--- src/rtl/mgm_sequencer.sv ---
// Packs an A/M byte stream into 64-bit MSB-first blocks and drives the mgm command sequence.
// Optional WAIT watchdog: define MGM_SEQ_TIMEOUT_EN to abort a frame after 255 idle WAIT cycles.

`ifndef CMD_NONE
`define CMD_NONE     6'd0
`endif
`ifndef CMD_START_A
`define CMD_START_A  6'd1
`endif
`ifndef CMD_A
`define CMD_A        6'd2
`endif
`ifndef CMD_FIN_A
`define CMD_FIN_A    6'd3
`endif
`ifndef CMD_START_M
`define CMD_START_M  6'd4
`endif
`ifndef CMD_DOUBLE_M
`define CMD_DOUBLE_M 6'd5
`endif
`ifndef CMD_FIN_M
`define CMD_FIN_M    6'd6
`endif
`ifndef CMD_FIN
`define CMD_FIN      6'd7
`endif

module mgm_sequencer (
    input  logic        clk,
    input  logic        rst_n,
    input  logic        s_valid,
    output logic        s_ready,
    input  logic [7:0]  s_data,
    input  logic        s_type,
    input  logic        s_last,
    output logic [5:0]  cmd,
    output logic [63:0] blk,
    output logic [63:0] blen,
    input  logic        done,
    input  logic [63:0] C,
    input  logic [63:0] T,
    output logic        c_valid,
    output logic [63:0] c_data,
    output logic [3:0]  c_bytes,
    output logic        tag_valid,
    output logic [63:0] tag,
    output logic        busy,
    output logic        err
);

    localparam logic [3:0] ST_IDLE    = 4'd0;
    localparam logic [3:0] ST_START_A = 4'd1;
    localparam logic [3:0] ST_COL_A   = 4'd2;
    localparam logic [3:0] ST_ISS_A   = 4'd3;
    localparam logic [3:0] ST_START_M = 4'd4;
    localparam logic [3:0] ST_COL_M   = 4'd5;
    localparam logic [3:0] ST_ISS_M   = 4'd6;
    localparam logic [3:0] ST_FIN     = 4'd7;
    localparam logic [3:0] ST_WAIT    = 4'd8;

    function automatic logic [63:0] packByte(input logic [63:0] blkIn,
                                             input logic [3:0]  idx,
                                             input logic [7:0]  b);
        packByte = blkIn | ({b, 56'h0} >> {idx, 3'b000});
    endfunction

    function automatic logic [63:0] bitLen(input logic [3:0] nBytes);
        bitLen = {57'd0, nBytes, 3'b000};
    endfunction

    function automatic logic [63:0] byteMask(input logic [3:0] nBytes);
        byteMask = ~(64'hFFFF_FFFF_FFFF_FFFF >> {nBytes, 3'b000});
    endfunction

    logic [3:0]  state_q, state_d;
    logic [63:0] colBuf_q, colBuf_d;
    logic [3:0]  cnt_q, cnt_d;
    logic        heldLast_q, heldLast_d;
    logic        fin_q, fin_d;
    logic [5:0]  lastCmd_q, lastCmd_d;
    logic [63:0] blk_q, blk_d;
    logic [63:0] blen_q, blen_d;
    logic [3:0]  issBytes_q, issBytes_d;
    logic        err_q, err_d;
    logic        cValid_q, cValid_d;
    logic [63:0] cData_q, cData_d;
    logic [3:0]  cBytes_q, cBytes_d;
    logic        tagValid_q, tagValid_d;
    logic [63:0] tag_q, tag_d;
    logic        doneD_q;
    logic        readyEn_q;
`ifdef MGM_SEQ_TIMEOUT_EN
    logic [7:0]  toCnt_q, toCnt_d;
`endif

    logic        accept;
    logic        doneEdge;
    logic        colIsM;
    logic [63:0] merged;
    logic [3:0]  cntNext;

    // readyEn_q keeps s_ready low until the first clock after reset release
    assign s_ready   = readyEn_q & ((state_q == ST_IDLE) || (state_q == ST_COL_A) || (state_q == ST_COL_M));
    assign busy      = (state_q != ST_IDLE);
    assign accept    = s_valid & s_ready;
    assign doneEdge  = done & ~doneD_q;
    assign colIsM    = (state_q == ST_COL_M);
    assign merged    = packByte(colBuf_q, cnt_q, s_data);
    assign cntNext   = cnt_q + 4'd1;

    assign blk       = blk_q;
    assign blen      = blen_q;
    assign err       = err_q;
    assign c_valid   = cValid_q;
    assign c_data    = cData_q;
    assign c_bytes   = cBytes_q;
    assign tag_valid = tagValid_q;
    assign tag       = tag_q;

    always_comb begin
        state_d    = state_q;
        colBuf_d   = colBuf_q;
        cnt_d      = cnt_q;
        heldLast_d = heldLast_q;
        fin_d      = fin_q;
        lastCmd_d  = lastCmd_q;
        blk_d      = blk_q;
        blen_d     = blen_q;
        issBytes_d = issBytes_q;
        err_d      = err_q;
        cValid_d   = 1'b0;
        cData_d    = cData_q;
        cBytes_d   = cBytes_q;
        tagValid_d = 1'b0;
        tag_d      = tag_q;
        cmd        = `CMD_NONE;
`ifdef MGM_SEQ_TIMEOUT_EN
        toCnt_d    = 8'd0;
`endif

        case (state_q)
            ST_IDLE: begin
                if (accept) begin
                    if (s_type) begin
                        err_d = 1'b1;
                    end else begin
                        colBuf_d   = packByte(64'h0, 4'd0, s_data);
                        cnt_d      = 4'd1;
                        heldLast_d = s_last;
                        blk_d      = 64'h0;
                        blen_d     = 64'h0;
                        state_d    = ST_START_A;
                    end
                end
            end

            ST_COL_A, ST_COL_M: begin
                if (accept) begin
                    if (s_type != colIsM) begin
                        err_d = 1'b1;
                    end else if (cnt_q == 4'd7 || s_last) begin
                        blk_d      = merged;
                        blen_d     = bitLen(cntNext);
                        issBytes_d = cntNext;
                        fin_d      = s_last;
                        colBuf_d   = 64'h0;
                        cnt_d      = 4'd0;
                        state_d    = colIsM ? ST_ISS_M : ST_ISS_A;
                    end else begin
                        colBuf_d = merged;
                        cnt_d    = cntNext;
                    end
                end
            end

            ST_START_A: begin
                cmd     = `CMD_START_A;
                state_d = ST_WAIT;
            end

            ST_ISS_A: begin
                cmd     = fin_q ? `CMD_FIN_A : `CMD_A;
                state_d = ST_WAIT;
            end

            ST_START_M: begin
                cmd     = `CMD_START_M;
                state_d = ST_WAIT;
            end

            ST_ISS_M: begin
                cmd     = fin_q ? `CMD_FIN_M : `CMD_DOUBLE_M;
                state_d = ST_WAIT;
            end

            ST_FIN: begin
                cmd     = `CMD_FIN;
                state_d = ST_WAIT;
            end

            ST_WAIT: begin
                if (doneEdge) begin
                    case (lastCmd_q)
                        `CMD_START_A: begin
                            // A one-byte A segment is already complete in the held byte
                            if (heldLast_q) begin
                                blk_d      = colBuf_q;
                                blen_d     = bitLen(cnt_q);
                                issBytes_d = cnt_q;
                                fin_d      = 1'b1;
                                colBuf_d   = 64'h0;
                                cnt_d      = 4'd0;
                                state_d    = ST_ISS_A;
                            end else begin
                                state_d = ST_COL_A;
                            end
                        end
                        `CMD_A:       state_d = ST_COL_A;
                        `CMD_FIN_A: begin
                            blk_d   = 64'h0;
                            blen_d  = 64'h0;
                            state_d = ST_START_M;
                        end
                        `CMD_START_M: state_d = ST_COL_M;
                        `CMD_DOUBLE_M: begin
                            cValid_d = 1'b1;
                            cData_d  = C & byteMask(issBytes_q);
                            cBytes_d = issBytes_q;
                            state_d  = ST_COL_M;
                        end
                        `CMD_FIN_M: begin
                            cValid_d = 1'b1;
                            cData_d  = C & byteMask(issBytes_q);
                            cBytes_d = issBytes_q;
                            blk_d    = 64'h0;
                            blen_d   = 64'h0;
                            state_d  = ST_FIN;
                        end
                        `CMD_FIN: begin
                            tagValid_d = 1'b1;
                            tag_d      = T;
                            state_d    = ST_IDLE;
                        end
                        default: state_d = ST_IDLE;
                    endcase
                end
`ifdef MGM_SEQ_TIMEOUT_EN
                else if (toCnt_q == 8'd254) begin
                    err_d    = 1'b1;
                    colBuf_d = 64'h0;
                    cnt_d    = 4'd0;
                    blk_d    = 64'h0;
                    blen_d   = 64'h0;
                    state_d  = ST_IDLE;
                end else begin
                    toCnt_d = toCnt_q + 8'd1;
                end
`endif
            end

            default: state_d = ST_IDLE;
        endcase

        if (cmd != `CMD_NONE) begin
            lastCmd_d = cmd;
        end
    end

    always_ff @(posedge clk or negedge rst_n) begin
        if (!rst_n) begin
            state_q    <= ST_IDLE;
            colBuf_q   <= 64'h0;
            cnt_q      <= 4'd0;
            heldLast_q <= 1'b0;
            fin_q      <= 1'b0;
            lastCmd_q  <= `CMD_NONE;
            blk_q      <= 64'h0;
            blen_q     <= 64'h0;
            issBytes_q <= 4'd0;
            err_q      <= 1'b0;
            cValid_q   <= 1'b0;
            cData_q    <= 64'h0;
            cBytes_q   <= 4'd0;
            tagValid_q <= 1'b0;
            tag_q      <= 64'h0;
            doneD_q    <= 1'b0;
            readyEn_q  <= 1'b0;
`ifdef MGM_SEQ_TIMEOUT_EN
            toCnt_q    <= 8'd0;
`endif
        end else begin
            state_q    <= state_d;
            colBuf_q   <= colBuf_d;
            cnt_q      <= cnt_d;
            heldLast_q <= heldLast_d;
            fin_q      <= fin_d;
            lastCmd_q  <= lastCmd_d;
            blk_q      <= blk_d;
            blen_q     <= blen_d;
            issBytes_q <= issBytes_d;
            err_q      <= err_d;
            cValid_q   <= cValid_d;
            cData_q    <= cData_d;
            cBytes_q   <= cBytes_d;
            tagValid_q <= tagValid_d;
            tag_q      <= tag_d;
            doneD_q    <= done;
            readyEn_q  <= 1'b1;
`ifdef MGM_SEQ_TIMEOUT_EN
            toCnt_q    <= toCnt_d;
`endif
        end
    end

endmodule

--- config.mk ---
export PLATFORM = asap7
export DESIGN_NAME = mgm_sequencer
export DESIGN_NICKNAME = d
export VERILOG_FILES = /design/src/rtl/mgm_sequencer.sv
export SDC_FILE = /design/constraint.sdc
export NUM_CORES = 1
export LEC_CHECK = 0
export ABC_AREA = 1
export BUFFER_PORTS_ARGS = -buffer_cell BUFx2_ASAP7_75t_R
export CAP_MARGIN = 25
export CELL_PAD_IN_SITES_DETAIL_PLACEMENT = 1
export CELL_PAD_IN_SITES_GLOBAL_PLACEMENT = 2
export CORE_AREA = 1 1 20 39.1
export CORNER = BC
export CTS_CLUSTER_DIAMETER = 5
export DETAILED_ROUTE_END_ITERATION = 6
export DIE_AREA = 0 0 21 40.1
export PLACE_DENSITY_LB_ADDON = 0.1
export SYNTH_ARGS = -nofsm -noshare
export SYNTH_HDL_FRONTEND = slang
export SYNTH_SLANG_ARGS = --single-unit
--- constraint.sdc ---
# times in ps, capacitances in fF
create_clock -name clk -period 285 [get_ports clk]
set_input_delay 14.25 -clock clk [delete_from_list [all_inputs] [get_ports clk]]
set_output_delay 14.25 -clock clk [all_outputs]
set_load 5 [all_outputs]
After elaboration in Yosys (flattened, before gate mapping)
Cells that the tools add are included.

Word-level logic and storage cells: 149. Input bits: 142. Output and inout bits: 271. Bits in registers: 349.

Eq/ne operators: 29. Add/subtract/negate cells: 1. Reduce and logical (&&, ||, !) cells: 22. Shift-type cells: 2. Mux-type cells: 70. Bitwise gates (word level): 8.

Operators with widths (number): two-way mux 64 bit (20); one-hot mux 64 bit (3 select lines) (3); one-hot mux 64 bit (2 select lines) (2); two-way mux 4 bit (18); AND 64 bit (1); inverter 64 bit (1); bitwise OR 64 bit (1); right shift 64 x 7 -> 64 bit (1); right shift 64 x 7 -> 64 bit, first input constant (1); equality test 6 x 3 -> 1 bit, second input constant (4); equality test 4 x 3 -> 1 bit, second input constant (5); inequality test 2 bit, second input constant (10); one-hot mux 4 bit (5 select lines) (1); two-way mux 1 bit (18); one-hot mux 4 bit (4 select lines) (1); one-hot mux 3 bit (5 select lines) (1); equality test 6 x 2 -> 1 bit, second input constant (2); one-hot mux 4 bit (3 select lines) (1); AND reduction 3 bit (3); AND reduction 9 bit (1); equality test 4 x 2 -> 1 bit, second input constant (2); one-hot mux 4 bit (2 select lines) (1); AND reduction 8 bit (1); OR reduction 2 bit (4); other kinds (21) (29).

Logic depth before layout (Yosys ltp)
Gate-level depths: netlist of run 1.

Depth in word-level cells: 7. Gate-level depth with buffers: 13. Gate-level depth less buffers: 11.

Worst setup path after synthesis of run 1
OpenSTA, ideal clock, no wires.

Path type: flip-flop to flip-flop. Start: reg state_q[3]. End: reg colBuf_q[33]. Setup slack: 14.9 ps. Cell stages (with the launch flop): 13. Library setup time: 15.0 ps. Buffers on the path: 3. Required time: 270.0 ps. Data arrival time: 255.1 ps. Clock period less this slack: 270.1 ps. Cells stage by stage: DFFASRHQNx1 > NAND2x2 > INVx2 > NAND2x1 > AOI21x1 > NAND2x1 > OAI21x1 > BUFx4f > INVx6 > BUFx4f > BUFx3 > OAI21x1 > NAND2x1.

Longest elaborated chain between the ends: 7. Elaborated cells on any way between the ends: 20. Those cells by class: 11 x eq/ne; 1 x mux; 2 x bitwise; 6 x reduce/logical.

Ends and longest elaborated chain: from (decl) (RTL line 76) `logic [3:0] state_q, state_d;`; from (signal assigned) (RTL line 293) `state_q <= state_d;`; equality test 4 x 2 -> 1 bit or zero test 4 bit (tied branches) (RTL line 104) `assign s_ready = readyEn_q & ((state_q == ST_IDLE) || (state_q == ST_COL_A) || (state_q == ST_COL_M));`; logical OR 1 bit (RTL line 104); logical OR 1 bit * (RTL line 104); AND 1 bit * (RTL line 104); net s_ready (RTL line 33) `output logic s_ready,`; AND 1 bit * (RTL line 106) `assign accept = s_valid & s_ready;`; inequality test 2 bit (no source line); AND reduction 8 bit (no source line) *; to (signal assigned) (RTL line 294) `colBuf_q <= colBuf_d;`; to (decl) (RTL line 77) `logic [63:0] colBuf_q, colBuf_d;`.

The timed path passes the listed nets; every way through them passes the cells marked *. A chain may end at the register's enable or synchronous reset.

Worst setup path after layout of run 1
Start: reg state_q[1]. End: reg tag_q[35], in the netlist tag[35].

Longest elaborated chain between the ends: 2.

Ends and longest elaborated chain: equality test 4 bit (RTL line 142) `case (state_q)`; AND reduction 3 bit (no source line); to (signal assigned) (RTL line 307) `tag_q <= tag_d;`; to (decl) (RTL line 90) `logic [63:0] tag_q, tag_d;`.

Every way passes these cells.

==> results.ini, run 1 <==
[status]
status = completed

[cells_and_area]
antenna_cells = 0
fill_cells = 5182
seqCellArea_sq_um = 108
mostFrequentLayoutCell = BUFx2
final_cells = 3407
nNetsFinal = 3242
multi_input_area_sq_um = 123
syn_to_final_growth_pct = 37.6
layout-drive-gt1-share_pct = 40.3
final_cell_mix = 860 x BUFx2, 354 x INVx1, 287 x TIEHIx1

[clocking]
cts_sinks = 286
cts_tree = done
insertion_delay_ps = 70
cts_buffers = 38
clockBufferDepth = 3
h-tree-depth = 2
clockRootBuffer = BUFx8
clk_pin_slew_ps = 10

[power]
power.switching_mw = 4.66
leakage_nw = 199
clkPwrFrac_pct = 24.7
power.density_nw_per_um2 = 24600
combPwrFrac_pct = 59.1
p_seq_share_pct = 16.2
p_int_mw = 4.27
peakVddDrop_uv = 14400
swShare_pct = 52.2

[drt]
m4_length_um = 825
routed.top_layer = M5
first_pass_iters = 4
vias = 21300
route.detailed.drc = 0
m3_length_mm = 4.26
ant_nets = 0
wl_per_cell_um = 2.36
wirelength_mm = 8.04
drtIter0Drc = 297
wl_m2_mm = 2.75
avgViaCountPerCell = 6.24

[floorplan]
io_pins = 413
initial_core_util_pct = 36.8
coreArea_sq_um = 716
die_h_um = 40.1
dieArea_sq_um = 842
rows = 140
die_w_um = 21

[global_routing]
grt_use_total_pct = 11.3
grt_overflow = 0
grt_pass1_vias = 21000
grt_max_degree = 76
grt_pass1_wl_mm = 12.1

[min_path]
min_from = C[35]
worstHoldPathType = in2reg
whs_path_depth = 6
worstHoldEndpoint = c_data[35]

[logic_synthesis]
synth-main-ff-cell = DFFASRHQNx1
synth_cell_type_count = 33
postSynthAreaPerCell_sq_um = 0.136
synth-async-reset-ratio_pct = 100
synthesis.area_sq_um = 264
ys_seq_area_share_pct = 41.1
ys_ff_latch = 286
synthCells = 1933
synth_warnings = 1

[sta]
worst_slew_pin_slew_ps = 255
fmax_mhz = 3570
fin_skew_ps = 6.95
slew-limit-headroom_pct = 20.4
fin_crit_ps = 280
slew_viol_final = 0
hold_viol_final = 0
finalSetupViolations = 0
fin_hold_ws_ps = 4.98
finalCritPeriodShare_pct = 98.3

[worst_setup_path]
r2r_slack_ps = 5
endpoint_kind = flip-flop
start_kind = flip-flop
worstPathArrival_ps = 343
critPathKind = reg2reg
ff2ff_path_depth = 11
rr_endpoint = tag[35]
critical_path.max_stage_delay_ps = 44
worstPathCellList = BUFx3 -> NAND2x1 -> BUFx3 -> NOR3x2 -> INVx2 -> NOR2x2 -> BUFx10 -> AND3x1 -> BUFx2 -> AO21x1 -> BUFx2
cp.required_ps = 348
slowest_stage = DFFASRHQNx1
rr_startpoint = state_q[1]
crit_fanout = 64

[run]
maxCapViolCount = 0

[place]
port_buffers = 349
gp_congestion = 0.573
hpwl_mm = 5.43
placed_cells = 2814

-- worst max-delay path: cells and delay by family (launching register included) --
family | cells | cell delay, ps
buf+inv | 6 | 108
simple gates | 4 | 67
flops | 1 | 44
compound gates | 1 | 15
-- synth_stat cells (3+ instances only) --
master	number	area share, %
OAI22x1	8	0.44
AND2x2	68	2.3
NAND2x1	165	5.5
NAND3x2	61	6.7
INVx2	9	0.20
NOR2x2	3	0.17
BUFx4f	7	0.31
NAND2x2	4	0.22
NOR2x1	154	5.1
BUFx6f	7	0.39
AND3x1	88	2.9
DFFASRHQNx1	286	41
AO22x1	10	0.50
NAND3x1	78	4.7
NOR3x1	25	1.5
AO21x1	198	6.6
AOI21x1	12	0.53
INVx1	354	5.9
BUFx2	148	4.1
XOR2x2	3	0.18
OAI21x1	143	6.3
BUFx3	15	0.50
OA21x2	68	2.6
BUFx12f	7	0.70
-- logic make-up after synthesis --
family                    share of synthesized area [%]
xor gates and xnor gates                          0.182
DFF                                                41.1
and+or+nand+nor                                    29.3
AOI/OAI and AO/OA                                  17.1
other                                            0.0332
buffers and inverters                              12.2
-- layer usage --
layer	GRT usage (%)	vias up
M7	0	-
M6	0	0
M5	2.12	0
M4	3.31	170
M3	25.7	1132
M2	23.6	12100
M1	-	7911
-- area by class of cell --
| type | count | share of cell area [%] |
|---|---|---|
| tie | 350 | 4.22 |
| multi-input combinational | 1093 | 34.0 |
| inverter | 366 | 4.49 |
| tap | 280 | 2.25 |
| timing repair buffer | 965 | 20.8 |
| sequential | 286 | 29.9 |
| clock buffer | 53 | 3.95 |
| clock inverter | 14 | 0.442 |
-- state kept, by name (all words and copies together) (netlist names), 3 cells and up --
register	count
tag	64
lastCmd_q	3
issBytes_q	4
colBuf_q	64
cnt_q	4
c_data	64
c_bytes	4
state_q	4
blen	4
blk	64
-- timing repair --
action,CTS,global route
setup buffers,0,15
hold buffers,510,0
setup endpoints to repair,0,73
endpoints found under the hold margin,240,0
-- metrics by stage --
| stage | util (%) | setup WS [ps] | area (sq um) | setup TNS, ps | total power, mW |
|---|---|---|---|---|---|
| detailed placement | 42.9 | 15.2 | 308 | 0 | 6.51 |
| CTS | 50.4 | 3.46 | 361 | 0 | 8.88 |
| floorplan | - | 14.9 | 279 | 0 | 5.62 |
| global route | 50.6 | -1.94 | 363 | -4.00 | 9.22 |
| finish | 50.6 | 4.71 | 363 | 0 | 8.92 |
| global placement | 42.9 | 19.2 | 308 | 0 | 6.49 |
-- power groups by stage --
| stage | clock network [mW] | logic (mW) | registers [mW] |
|---|---|---|---|
| 2_1_floorplan | 0 | 4.17 | 1.45 |
| 3_3_place_gp | 0 | 5.03 | 1.46 |
| 3_5_place_dp | 0 | 5.04 | 1.46 |
| 4_1_cts | 2.24 | 5.20 | 1.45 |
| 5_1_grt | 2.29 | 5.47 | 1.45 |
| 6_report | 2.21 | 5.28 | 1.44 |
-- worst max-delay path by stage --
| stage | to | cells after the start | startpoint | slack [ps] |
|---|---|---|---|---|
| 2_1_floorplan | colBuf_q[33] | 12 | state_q[3] | 15 |
| 3_3_place_gp | colBuf_q[16] | 10 | state_q[1] | 19 |
| 3_5_place_dp | blk[25] | 12 | state_q[1] | 15 |
| 4_1_cts | c_data[39] | 11 | state_q[0] | 3 |
| 5_1_grt | c_data[36] | 12 | state_q[1] | -2 |
| 6_report | tag[35] | 11 | state_q[1] | 5 |
(Power assumes the default switching activity.)
==> inputs of run 2 (changes only) <==
--- a/config.mk
+++ b/config.mk
@@ -15,6 +15,7 @@
 export CTS_CLUSTER_DIAMETER = 5
 export DETAILED_ROUTE_END_ITERATION = 6
 export DIE_AREA = 0 0 21 40.1
+export HOLD_SLACK_MARGIN = 10.0
 export PLACE_DENSITY_LB_ADDON = 0.1
 export SYNTH_ARGS = -nofsm -noshare
 export SYNTH_HDL_FRONTEND = slang
==> run 2 against run 1 <==
Clock skew rose by 0.21 ps. Count of clock-buffer cells in the layout did not move. Utilization grew 0.68 points. Sequential share of layout area shrank 0.39 points. Setup slack got worse by 3.0 ps. Design area is 1.3% higher. First-iteration DRC count grew 1.7%. Wire length up 3.0%. Via count grew 1.6%. Global-route usage rose by 0.31 points.
==> results.ini, run 2 (synthesized netlist as in run 1, its figures left out) <==
[cells_and_area]
syn_to_final_growth_pct = 39.4
final_util_pct = 51.3  ; +0.68 points
seqCellArea_sq_um = 108  ; unchanged
fill_cells = 5253  ; +1.4%
mostFrequentLayoutCell = BUFx2
antenna_cells = 0  ; unchanged
nNetsFinal = 3310  ; +2.1%
design_area_sq_um = 368  ; +1.3%
layout-drive-gt1-share_pct = 41.6  ; +1.3 points
multi_input_area_sq_um = 123  ; about the same
final_cell_mix = 930 x BUFx2, 353 x INVx1, 287 x TIEHIx1

[floorplan]
dieArea_sq_um = 842  ; unchanged
coreArea_sq_um = 716  ; unchanged
rows = 140  ; unchanged
initial_core_util_pct = 36.8  ; unchanged
die_w_um = 21  ; unchanged
io_pins = 413  ; unchanged
die_h_um = 40.1  ; unchanged

[sta]
fin_crit_ps = 283  ; +3.00 ps
hold_viol_final = 0  ; unchanged
slew-limit-headroom_pct = 20.1  ; -0.33 points
fmax_mhz = 3530  ; -1.1%
slew_viol_final = 0  ; unchanged
tns_ps = 0  ; unchanged
finalCritPeriodShare_pct = 99.4  ; +1.1 points
fin_ws_ps = 1.71  ; -3.00 ps
fin_skew_ps = 7.16  ; +0.208 ps
worst_slew_pin_slew_ps = 256  ; +1.05 ps
finalSetupViolations = 0  ; unchanged

[drt]
wl_per_cell_um = 2.38  ; +0.98%
avgViaCountPerCell = 6.22  ; -0.37%
wl_m2_mm = 2.75  ; about the same
drtIter0Drc = 302  ; +1.7%
wirelength_mm = 8.28  ; +3.0%
m3_length_mm = 4.45  ; +4.3%
m4_length_um = 889  ; +7.8%
route.detailed.drc = 0  ; unchanged
ant_nets = 0  ; unchanged
vias = 21600  ; +1.6%
first_pass_iters = 3  ; -1

[clocking]
clockBufferDepth = 3  ; unchanged
clk_pin_slew_ps = 9  ; about the same
cts_tree = done
insertion_delay_ps = 70  ; about the same
cts_sinks = 286  ; unchanged
clockRootBuffer = BUFx8
cts_buffers = 38  ; unchanged
h-tree-depth = 2  ; unchanged

[status]
status = completed

[place]
dp_slack_ps = 15.2  ; unchanged
gp_congestion = 0.573  ; unchanged
port_buffers = 349  ; unchanged
hpwl_mm = 5.43  ; unchanged
dpl_cell_area_sq_um = 308  ; unchanged

[worst_setup_path]
endpoint = tag[50]
critPathKind = reg2reg
rr_startpoint = state_q[1]
cp.required_ps = 338  ; -10 ps
endpoint_kind = flip-flop
worstPathArrival_ps = 336  ; -7 ps
start_kind = flip-flop
worstSetupStartpoint = state_q[1]
rr_endpoint = tag[50]
r2r_slack_ps = 2  ; -3 ps
crit_fanout = 64  ; unchanged
ff2ff_path_depth = 10  ; -1

[min_path]
min_from = T[49]
worstHoldPathType = in2reg

[global_routing]
grt_max_degree = 76  ; unchanged
grt_pass1_wl_mm = 12.4  ; +2.3%
grt_use_total_pct = 11.6  ; +0.31 points
grt_overflow = 0  ; unchanged
grt_pass1_vias = 21400  ; +1.7%

[power]
leakage_nw = 203  ; +1.8%
p_int_mw = 4.30  ; +0.69%
power.density_nw_per_um2 = 24400  ; -0.69%
clkPwrFrac_pct = 24.6  ; about the same
power.switching_mw = 4.68  ; +0.59%
total_power_mw = 8.98  ; +0.64%
swShare_pct = 52.2  ; about the same
p_seq_share_pct = 16.1  ; about the same
peakVddDrop_uv = 14500  ; +0.63%
combPwrFrac_pct = 59.4  ; +0.3 points

[run]
maxCapViolCount = 0  ; unchanged

==> run 2: routing by layer <==
layer / up-vias / track usage [%] / part of all wire, %
M5: 0 / 2.04 / 2.4
M7: - / 0 / 0
M4: 168 / 3.78 / 11
M3: 1144 / 26.8 / 54
M6: 0 / 0 / 0
M1: 8048 / - / -
M2: 12300 / 23.6 / 33
==> run 2: power groups by stage <==
stage / logic [mW] / registers (mW) / clock network (mW)
final: 5.33 / 1.44 / 2.21
after global routing: 5.52 / 1.45 / 2.29
after CTS: 5.25 / 1.45 / 2.24
after detailed placement: 5.04 / 1.46 / 0
after global placement: 5.03 / 1.46 / 0
after floorplan: 4.17 / 1.45 / 0
==> run 2: final cells by class <==
type	count	share of cell area, %
clock buffer	53	3.90
clock inverter	14	0.436
sequential	286	29.5
tie	350	4.16
timing repair buffer	1033	21.8
inverter	366	4.44
multi-input combinational	1093	33.6
tap	280	2.22
==> run 2: worst min path at each step <==
stage                             to  slack (ps)  cells past startpoint
after floorplan              blen[3]          -3                      0
after global placement    c_data[12]          14                      1
after detailed placement  c_data[12]          15                      1
after CTS                    tag[30]           5                      7
after global routing         tag[49]          10                      7
final                        tag[49]          14                      7
==> run 2: timing repair <==
action | CTS | global route
hold buffers | 577 | 3
endpoints found under the setup margin | 0 | 87
hold endpoints to repair | 317 | 3
setup buffers | 0 | 14
==> run 2: stage by stage <==
stage | hold WS (ps) | std cells
after floorplan | -2.65 | 2281
after global placement | 14.3 | 2814
after detailed placement | 14.7 | 2814
after CTS | 5.13 | 3458
after global routing | 10.2 | 3475
final | 13.7 | 3475
==> run 2: worst max-delay path, cell delays in order (launching register included) <==
cell         delay [ps]
DFFASRHQNx1          49
NAND2x1              15
BUFx3                20
NOR3x2               12
INVx2                14
NOR2x1               19
BUFx6f               25
AND3x1               33
BUFx2                14
AO21x1               11
BUFx2                13
